## config.mk

```make
export PLATFORM = asap7
export DESIGN_NAME = idli_uart_tx_m
export DESIGN_NICKNAME = d
export VERILOG_FILES = /design/src/rtl/idli_uart_tx_m.sv
export SDC_FILE = /design/constraint.sdc
export NUM_CORES = 1
export LEC_CHECK = 0
export BUFFER_PORTS_ARGS = -buffer_cell BUFx4_ASAP7_75t_R
export CORE_UTILIZATION = 45
export CORNER = TC
export CTS_BUF_LIST = BUFx2_ASAP7_75t_R BUFx4_ASAP7_75t_R BUFx8_ASAP7_75t_R
export DETAILED_ROUTE_END_ITERATION = 8
export SLEW_MARGIN = 20
export SYNTH_ARGS = -nofsm -noshare
export SYNTH_HDL_FRONTEND = slang
export SYNTH_SLANG_ARGS = --single-unit
```

## constraint.sdc

```tcl
# times in ps, capacitances in fF
create_clock -name i_uart_gck -period 760 [get_ports i_uart_gck]
set_clock_uncertainty 5 [all_clocks]
set_input_delay 152 -clock i_uart_gck [delete_from_list [all_inputs] [get_ports i_uart_gck]]
set_output_delay 152 -clock i_uart_gck [all_outputs]
set_load 2 [all_outputs]
```

## src/rtl/idli_uart_tx_m.sv

```systemverilog
// idli_uart_tx_m
//   Packs the execute stage's nibble-serial UART TX stream into bytes, low nibble
//   first. The bytes are queued in a small FIFO and sent out as 8N1 frames: the line
//   idles high, then a start bit (0), 8 data bits LSB first and a stop bit (1), with
//   each bit held for CLKS_PER_BIT clocks.
//
// Parameters
//   FIFO_DEPTH    byte entries in the queue (power of two, >= 2)
//   CLKS_PER_BIT  clocks per UART bit (>= 1)
//
// Ports
//   i_uart_gck    core gated clock
//   i_ex_rst_n    asynchronous active-low reset
//   i_uart_vld    TX nibble valid
//   i_uart_data   TX nibble
//   i_uart_ctr0   0 = low nibble, 1 = high nibble (high nibble completes a byte)
//   o_uart_space  at least two free FIFO entries, enough for a full 16-bit word
//   o_uart_busy   FIFO non-empty or a frame in progress
//   o_uart_ovf    sticky: a byte was dropped because the FIFO was full
//   o_uart_tx     serial line
module idli_uart_tx_m #(
    parameter int FIFO_DEPTH   = 4,
    parameter int CLKS_PER_BIT = 16
) (
    input  logic       i_uart_gck,
    input  logic       i_ex_rst_n,
    input  logic       i_uart_vld,
    input  logic [3:0] i_uart_data,
    input  logic       i_uart_ctr0,
    output logic       o_uart_space,
    output logic       o_uart_busy,
    output logic       o_uart_ovf,
    output logic       o_uart_tx
);

    localparam int AW = (FIFO_DEPTH > 1) ? $clog2(FIFO_DEPTH) : 1;
    localparam int CW = $clog2(FIFO_DEPTH + 1);
    localparam int BW = (CLKS_PER_BIT > 1) ? $clog2(CLKS_PER_BIT) : 1;

    localparam logic [BW-1:0] BCTR_MAX  = BW'(CLKS_PER_BIT - 1);
    localparam logic [CW-1:0] DEPTH_CNT = CW'(FIFO_DEPTH);
    localparam logic [CW-1:0] SPACE_MAX = CW'(FIFO_DEPTH - 2);

    typedef enum logic [1:0] {
        ST_IDLE,
        ST_START,
        ST_DATA,
        ST_STOP
    } state_t;

    state_t        state;
    logic [BW-1:0] bctr;
    logic [2:0]    bidx;
    logic [7:0]    shift_q;
    logic          tx_q;

    logic [3:0]    low_q;
    logic [7:0]    mem [FIFO_DEPTH];
    logic [AW-1:0] wr_ptr;
    logic [AW-1:0] rd_ptr;
    logic [CW-1:0] count;
    logic          ovf_q;

    logic fifo_ne;
    logic bit_end;
    logic pop;
    logic push_req;
    logic push_ok;

    assign fifo_ne  = (count != '0);
    // With CLKS_PER_BIT == 1 the counter never leaves 0, so every cycle ends a bit.
    assign bit_end  = (bctr == BCTR_MAX);
    // The serialiser takes the head either from IDLE or straight out of the last
    // stop-bit cycle, which gives back-to-back frames with no idle gap.
    assign pop      = fifo_ne && ((state == ST_IDLE) || ((state == ST_STOP) && bit_end));
    assign push_req = i_uart_vld && i_uart_ctr0;
    // A full FIFO still accepts the byte when the head leaves on the same edge.
    assign push_ok  = push_req && ((count != DEPTH_CNT) || pop);

    // Byte assembly and FIFO bookkeeping.
    always_ff @(posedge i_uart_gck or negedge i_ex_rst_n) begin
        if (!i_ex_rst_n) begin
            low_q  <= '0;
            wr_ptr <= '0;
            rd_ptr <= '0;
            count  <= '0;
            ovf_q  <= 1'b0;
        end else begin
            // NOTE: state registers use non-blocking assignments so every block sees
            // the pre-edge values regardless of evaluation order.
            if (i_uart_vld && !i_uart_ctr0) begin
                low_q <= i_uart_data;
            end
            if (push_ok) begin
                wr_ptr <= wr_ptr + 1'b1;
            end
            if (pop) begin
                rd_ptr <= rd_ptr + 1'b1;
            end
            if (push_req && !push_ok) begin
                ovf_q <= 1'b1;
            end
            case ({push_ok, pop})
                2'b10:   count <= count + 1'b1;
                2'b01:   count <= count - 1'b1;
                default: count <= count;
            endcase
        end
    end

    // NOTE: the storage array has no reset; the pointers and count are reset, so
    // stale entries are never read and reset stays off the wide data path.
    always_ff @(posedge i_uart_gck) begin
        if (push_ok) begin
            mem[wr_ptr] <= {i_uart_data, low_q};
        end
    end

    // Serialiser. tx_q registers the current state's line level, so the line
    // follows the state by one clock and each bit still lasts CLKS_PER_BIT clocks.
    always_ff @(posedge i_uart_gck or negedge i_ex_rst_n) begin
        if (!i_ex_rst_n) begin
            state   <= ST_IDLE;
            bctr    <= '0;
            bidx    <= '0;
            shift_q <= '0;
            tx_q    <= 1'b1;
        end else begin
            case (state)
                ST_IDLE: begin
                    tx_q <= 1'b1;
                    if (fifo_ne) begin
                        shift_q <= mem[rd_ptr];
                        bctr    <= '0;
                        state   <= ST_START;
                    end
                end
                ST_START: begin
                    tx_q <= 1'b0;
                    bctr <= bit_end ? '0 : bctr + 1'b1;
                    if (bit_end) begin
                        bidx  <= '0;
                        state <= ST_DATA;
                    end
                end
                ST_DATA: begin
                    tx_q <= shift_q[0];
                    bctr <= bit_end ? '0 : bctr + 1'b1;
                    if (bit_end) begin
                        shift_q <= {1'b0, shift_q[7:1]};
                        bidx    <= bidx + 1'b1;
                        if (bidx == 3'd7) begin
                            state <= ST_STOP;
                        end
                    end
                end
                ST_STOP: begin
                    tx_q <= 1'b1;
                    bctr <= bit_end ? '0 : bctr + 1'b1;
                    if (bit_end) begin
                        if (fifo_ne) begin
                            shift_q <= mem[rd_ptr];
                            state   <= ST_START;
                        end else begin
                            state <= ST_IDLE;
                        end
                    end
                end
            endcase
        end
    end

    assign o_uart_space = (count <= SPACE_MAX);
    assign o_uart_busy  = fifo_ne || (state != ST_IDLE);
    assign o_uart_ovf   = ovf_q;
    assign o_uart_tx    = tx_q;

endmodule

```

# ---- Yosys cells after proc, flatten, opt, wreduce, memory -nomap -nowiden
# Memory sizes are Yosys's and may differ from the RTL's.
# Cells that the tools add are included.
dict set report op_classes {
  eq_ne 13
  n_lt_le_gt_ge 1
  muxes 21
  reduce_logical 22
  n_addsub 6
}
# operator count
set op_table {}
lappend op_table {{$mux 8} 3}
lappend op_table {{$pmux 8 s3} 1}
lappend op_table {{$pmux 3 s2} 2}
lappend op_table {{$mux 2} 5}
lappend op_table {{$ne 2x2->1 const B} 5}
lappend op_table {{$mux 4} 2}
lappend op_table {{$pmux 2 s4} 1}
lappend op_table {{$pmux 4 s2} 1}
lappend op_table {{$add 3x1->3 const B} 2}
lappend op_table {{$eq 2x2->1 const B} 3}
lappend op_table {{$logic_and 1x1->1} 6}
lappend op_table {{$mux 3} 2}
lappend op_table {{$reduce_and 3->1} 2}
lappend op_table {{$reduce_bool 2->1} 3}
lappend op_table {{$reduce_bool 3->1} 2}
lappend op_table {{$reduce_and 5->1} 1}
lappend op_table {{$add 2x1->2 const B} 2}
lappend op_table {{$add 4x1->4 const B} 1}
lappend op_table {{$eq 2x1->1 const B} 2}
lappend op_table {{$eq 4x4->1 const B} 1}
lappend op_table {{$eq 3x3->1 const B} 1}
lappend op_table {{$le 3x2->1 const B} 1}
lappend op_table {{$logic_or 1x1->1} 3}
lappend op_table {{$mux 1} 3}
lappend op_table {{7 further kinds} 8}
dict set report totals {
  input_bits 8
  out_inout_bits 4
  mem_count 1
  regBits 30
  ram_bits 32
}
# name depth width read_ports rd_clocked_by_memory_dff wr line
set mem_list {}
lappend mem_list {mem 4 8 1 0 1 58} ;# logic [7:0] mem [FIFO_DEPTH];

# ---- Depth between registers and ports, before layout
# Gate-level depths: netlist of run 1.
dict set report logic_depth {
  word_depth 8
  ltp_mapped 10
  mapped_depth_nobuf 5
}

# ---- Least setup slack after synthesis of run 1
# Ideal clock, no wire load.
dict set report synth_path {
  path_kind {input port to flip-flop}
  start {in i_uart_ctr0}
  end {mem mem[3][6]}
  setup_time_ps 17.5
  required_ps 737.5
  stages 7
  arrival_time_ps 311.7
  path_buffers 2
  path_slack_ps 425.8
  path_cell_list {NAND2x1 > OR3x1 > AO21x1 > BUFx3 > BUFx3 > NAND2x1 > OA21x2}
}
dict set report synth_between {
  elab_chain_cells 4
}
# item line
set synth_rtl {}
lappend synth_rtl {{from (decl)} 29} ;# input logic i_uart_ctr0,
lappend synth_rtl {{$logic_and 1x1->1} 76} ;# assign push_req = i_uart_vld && i_uart_ctr0;
lappend synth_rtl {{$logic_and 1x1->1} 78} ;# assign push_ok = push_req && ((count != DEPTH_CNT) || pop);
lappend synth_rtl {{$mux 1} 114} ;# if (push_ok) begin
lappend synth_rtl {{$mux 1 (implied by the code)} 115} ;# mem[wr_ptr] <= {i_uart_data, low_q};
lappend synth_rtl {{to (decl)} 58}
# No other way between the ends.

# ---- Worst setup path after layout of run 1
dict set report layout_path {
  start {reg state[0]}
  end {mem mem[0][2]}
}
dict set report layout_between {
  elab_chain_cells 8
}
# item line
set layout_rtl {}
lappend layout_rtl {{from (decl)} 51} ;# state_t state;
lappend layout_rtl {{from (signal assigned)} 123} ;# state <= ST_IDLE;
lappend layout_rtl {{from (signal assigned)} 135} ;# state <= ST_START;
lappend layout_rtl {{from (signal assigned)} 143} ;# state <= ST_DATA;
lappend layout_rtl {{$eq 2x2->1} 75} ;# assign pop = fifo_ne && ((state == ST_IDLE) || ((state == ST_STOP) && bit_end));
lappend layout_rtl {{$logic_and 1x1->1} 75}
lappend layout_rtl {{$logic_or 1x1->1 (*)} 75}
lappend layout_rtl {{$logic_and 1x1->1 (*)} 75}
lappend layout_rtl {{$logic_or 1x1->1 (*)} 78}
lappend layout_rtl {{$logic_and 1x1->1 (*)} 78}
lappend layout_rtl {{$mux 1 (*)} 114}
lappend layout_rtl {{$mux 1 (implied by the code) (*)} 115}
# Mark *: on every way between the ends. The rest lies on a longest branch, timed or not.

==> flow_summary.toml, run 1 <==
[run_status]
outcome = "finished, final reports clean"

[job]
drv_cap = 0

[die]
floorplan.die.width_um = 12.09
die_h_um = 12.09
ios = 12
start_util_pct = 45.67
die-area_um2 = 146.2
core_area_um2 = 100.3
fp-row-count = 37

[route]
wire_per_inst_um = 1.631
drc = 0
antenna_left = 0
top_layer = "M5"
via_count = 2836
wl_m2_um = 326
viasPerCell = 6.274
drt-pass1-iter-count = 3
drt_wl_total_um = 737
m4_length_um = 35
drtIter0Drc = 57
m3_length_um = 356

[final_layout]
antennaDiodeCount = 0
drive_above_1_share_pct = 25.40
area_growth_pct = 8.781
fillerInstances = 546
layout.nets = 381

[setup_path]
end_kind = "flop"
critical_path_arrival_ps = 502
critical_path.top_delay_family = "compound AO/OA/AOI/OAI gates"
critPathMaxFanout = 16
critPathMaxStageDelay_ps = 108
path_buf_inv = 1
crit_chain = "INVx1 > AO221x1 > AOI211x1 > NAND2x1 > OA21x2"
critPathKind = "flop to flop"
cp.required_ps = 806
r2r_setup_slack_ps = 303
crit_slowest_cell = "DFFASRHQNx1"
critical_path.startpoint_type = "flop"

[synth]
synth_ff_type = "DFFHQNx1"
synth_xor_xnor_area_share_pct = 2.800
syn_area_um2 = 45.83
ys_ff_latch = 62
synth-seq-area-share_pct = 45.18
yosys.area_share.simple_pct = 21.51
synth.area.top_cells = "DFFASRHQNx1, DFFHQNx1, NAND2x1"
syn_inst = 341
syn_avg_cell_area_um2 = 0.1344
async_reset_ff_share_pct = 48.39
synth_compound_area_share_pct = 22.02
synth_top_area_cell = "DFFASRHQNx1"
yosys_warnings = 1
synth_comb_area_leader = "compound AO/OA/AOI/OAI gates"
synthTopCellsByCount = "NAND2x1, INVx1, DFFHQNx1, OA21x2, DFFASRHQNx1"
synthAdderAreaFrac_pct = 0
synth_top_area_share_pct = 24.82
yosysMostFrequentCell = "NAND2x1"
synth_cell_types = 30

[grt]
grt_max_degree = 33
grt_pass1_wl_um = 1231
grt_pass1_vias = 2574
grt_overflow = 0
grt_use_total_pct = 6.558

[clock_tree]
numCtsBuffers = 9
clkSinkCount = 62
ctsResizeCount = 0
holdBufCountCts = 0
cts_max_level = 3
clk_latency_ps = 64
clockRootBuffer = "BUFx2"
clockBufferDepth = 2
cts_setup_buffers = 0
path_clk_slew_ps = 32
tritoncts = "built"

[pwr]
p_total_uw = 318.9
pwr-share-seq_pct = 51.9
power.internal_uw = 218.8
power_leakage_nw = 37.34
p_sw_share_pct = 31.37
ir_drop_v = 0.001366
p_sw_uw = 100.0
power.share.clock_pct = 17.7
combPwrFrac_pct = 30.4
p_per_area_nw_per_um2 = 6396

[timing]
tightest_slew_ps = 201.3
setup_viol = 0
relSlewSlack_pct = 37.10
fmax_ghz = 2.189
fin_crit_sh_pct = 60.11
fin_crit_ps = 456.8
finalMaxSlewViolations = 0
fin_setup_tns_ps = 0
hold_viol = 0
rsz0062_at_grt = "no"

[worst_hold_path]
holdCritPathClass = "flop to flop"

[place]
gp_congestion = 0.5122
portBuffers = 11
dpl.hpwl_um = 482.7
## power groups by stage
stage	clock network [mW]	logic (mW)	registers (mW)
floorplan	0	0.0884	0.167
global placement	0	0.0958	0.170
detailed placement	0	0.0966	0.170
CTS	0.0571	0.0972	0.166
global route	0.0607	0.103	0.168
finish	0.0563	0.0970	0.166
## flip-flops by register name, summed over array words and instances (netlist names)
register	count
o_uart_ovf	1
rd_ptr	2
bctr	4
mem	32
o_uart_tx	1
bidx	3
shift_q	8
low_q	4
wr_ptr	2
count	3
state	2
## area by class of cell
cell class | count | area (um2) | area share [%]
multi-input cells | 213 | 21.23 | 42.59
flip-flops and latches | 62 | 20.70 | 41.53
well taps | 74 | 2.158 | 4.329
inverters | 45 | 1.968 | 3.949
tie cells | 30 | 1.312 | 2.632
repair buffers | 12 | 1.210 | 2.428
clock buffers | 12 | 1.006 | 2.018
clock inverters | 4 | 0.2624 | 0.5265
## stage by stage
step,utilization (%),cells,worst slack (ps),instance area [um2],hold slack [ps]
2_1_floorplan,-,370,425.8,47.09,51.79
3_3_place_gp,48.42,436,317.5,48.58,53.84
3_5_place_dp,48.42,436,309.7,48.58,54.05
4_1_cts,49.68,452,305.7,49.85,52.20
5_1_grt,49.68,452,282.1,49.85,54.14
6_report,49.68,452,303.2,49.85,52.44
## layer usage
metal,track usage [%],vias to the layer above
M1,-,1159
M2,15.48,1580
M3,12.22,78
M7,0,-
M6,0,0
M4,2.459,19
M5,2.180,0
## path summary, 6_finish.rpt
check	endpoint	cells past startpoint	startpoint
setup reg to reg	mem[0][2]	5	state[0]
min in group asynchronous	bctr[0]	1	i_ex_rst_n
max in group asynchronous	o_uart_tx	1	i_ex_rst_n
setup / recovery	mem[0][2]	5	state[0]
hold / removal	shift_q[7]	1	shift_q[7]
hold reg to reg	shift_q[7]	1	shift_q[7]
## kinds of logic after synthesis
kind of cell              Yosys count
xor gates and xnor gates            8
buffers and inverters              65
DFF                                62
and+or+nand+nor                   111
AOI/OAI and AO/OA                  94
other                               1
## layout by cell type, fill, tap and decap left out, types with 3 or more instances in the layout
master	synthesis	routed
AND2x2	8	8
AND3x1	9	9
AO21x1	24	24
AO21x2	4	4
AO22x1	4	4
BUFx2	9	10
BUFx4	0	12
DFFASRHQNx1	30	30
DFFHQNx1	32	32
INVx1	45	45
INVx2	0	3
NAND2x1	50	50
NOR2x1	18	18
OA211x2	15	15
OA21x2	32	32
OAI21x1	7	7
OR3x1	20	20
OR4x1	3	3
TIEHIx1	1	30
XNOR2x2	6	6
## worst register-to-register path, stage delays in order (launching register included)
cell         delay [ps]
DFFASRHQNx1         108
INVx1                82
AO221x1              72
AOI211x1            109
NAND2x1              41
OA21x2               27
No activity file was read; power rests on OpenSTA's default activity.
==> inputs of run 2 (changes only) <==
clock period = 473 ps   (was 760 ps; I/O delays follow)
==> run 2 against run 1 <==
Non-clock buffer count increased by 5. Count of clock-buffer cells in the layout shrank 1. Setup slack got worse by 210 ps. Via count up 0.99%. Routed wire length unchanged. Critical path type is now flop to output pin. Largest power group unchanged. Power up 60%. Register-to-register slack worse by 190 ps. Largest cell class unchanged.
==> flow_summary.toml, run 2 (synthesized netlist as in run 1, its figures left out) <==
[run_status]
outcome = "finished, final reports clean"

[route]
drtIter0Drc = 67
antenna_left = 0
wl_m2_um = 325
drt_wl_total_um = 737
viasPerCell = 6.267
m3_length_um = 348
wire_per_inst_um = 1.613
via_count = 2864
drt-pass1-iter-count = 4
drc = 0
m4_length_um = 46

[clock_tree]
ctsResizeCount = 0
cts_max_level = 3
tritoncts = "built"
clk_latency_ps = 64
cts_setup_buffers = 0
clockRootBuffer = "BUFx2"
path_clk_slew_ps = 31
clkSinkCount = 62
numCtsBuffers = 9
clockBufferDepth = 2
holdBufCountCts = 0

[final_layout]
drive_above_1_share_pct = 26.37
reg_top3 = "mem (32), shift_q (8)"
final_common_cell = "NAND2x1"
regMostFlops = "mem"
layout_common_cells = "NAND2x1, INVx1, OA21x2, DFFHQNx1"
largest_reg_flops = 32
area_growth_pct = 9.672
final_area_um2 = 50.26
antennaDiodeCount = 0
layout.nets = 386

[die]
fp-row-count = 37
ios = 12
die-area_um2 = 146.2
start_util_pct = 45.67
die_h_um = 12.09
core_area_um2 = 100.3
floorplan.die.width_um = 12.09

[grt]
grt_pass1_vias = 2633
grt_overflow = 0
grt_max_degree = 33
grt_use_total_pct = 6.433
grt_pass1_wl_um = 1215

[timing]
finalMaxSlewViolations = 0
fmax_ghz = 2.627
hold_viol = 0
setup_viol = 0
tightest_slew_ps = 152.6
relSlewSlack_pct = 52.32
rsz0062_at_grt = "no"
fin_crit_sh_pct = 80.46
fin_setup_tns_ps = 0
fin_crit_ps = 380.6

[setup_path]
critical_path_arrival_ps = 281
r2r_setup_slack_ps = 115
critPathKind = "flop to output pin"
critPathMaxFanout = 6
critical_path.startpoint_type = "flop"
end_kind = "output pin"
cp.required_ps = 373

[place]
gp_congestion = 0.4990
dpl.hpwl_um = 493.7
dpl_cell_area_um2 = 49.02
portBuffers = 11

[pwr]
power_leakage_nw = 38.30
p_per_area_nw_per_um2 = 10150
ir_drop_v = 0.002488

[worst_hold_path]
holdCritPathClass = "input pin to asynchronous set/reset pin"

[job]
drv_cap = 0
run 2: area by class of cell:
| type | count | area (um2) |
|---|---|---|
| Fill cell | 572 | 50.08 |
| Timing Repair Buffer | 17 | 1.648 |
| Clock inverter | 5 | 0.3353 |
| Inverter | 45 | 1.968 |
| Tap cell | 74 | 2.158 |
| Tie cell | 30 | 1.312 |
| Clock buffer | 11 | 0.9040 |
| Multi-Input combinational cell | 213 | 21.23 |
| Sequential cell | 62 | 20.70 |
run 2: worst paths after layout:
path / cells past startpoint / start / to
hold reg to reg: 1 / shift_q[7] / shift_q[7]
min in group i_uart_gck: 1 / shift_q[7] / shift_q[7]
max in group asynchronous: 1 / i_ex_rst_n / o_uart_tx
hold / removal: 1 / i_ex_rst_n / bctr[1]
setup reg to reg: 5 / bctr[0] / mem[3][0]
setup / recovery: 4 / count[0] / o_uart_busy
run 2: stage by stage:
| step | hold slack [ps] | std cells | utilization, % | total power, mW | setup WS, ps |
|---|---|---|---|---|---|
| finish | 34.54 | 457 | 50.09 | 0.5101 | 92.41 |
| global route | 30.23 | 457 | 50.09 | 0.5292 | 76.16 |
| CTS | 32.75 | 457 | 50.09 | 0.5123 | 89.03 |
| detailed placement | 56.91 | 441 | 48.85 | 0.4273 | 117.2 |
| global placement | 56.24 | 441 | 48.85 | 0.4265 | 118.0 |
| floorplan | 51.79 | 370 | - | 0.4101 | 145.4 |
run 2: where the power goes:
| part | switching, mW | leakage, nW | internal (mW) |
|---|---|---|---|
| logic | 0.0620 | 24.7 | 0.0932 |
| clock network | 0.0570 | 1.25 | 0.0317 |
| registers | 0.0421 | 12.4 | 0.224 |
run 2: metal layers:
layer / up-vias / GRT usage, % / share of wire (%)
M1: 1169 / - / -
M2: 1570 / 15.58 / 44
M3: 105 / 12.01 / 47
M4: 20 / 1.675 / 6.2
M5: 0 / 2.459 / 2.3
M6: 0 / 0 / 0
M7: - / 0 / 0
run 2: worst max-delay path, stage by stage (launching register included):
cell and delay (ps):
DFFASRHQNx1 83, AND3x1 48, AND3x1 40, INVx1 17, BUFx4 30
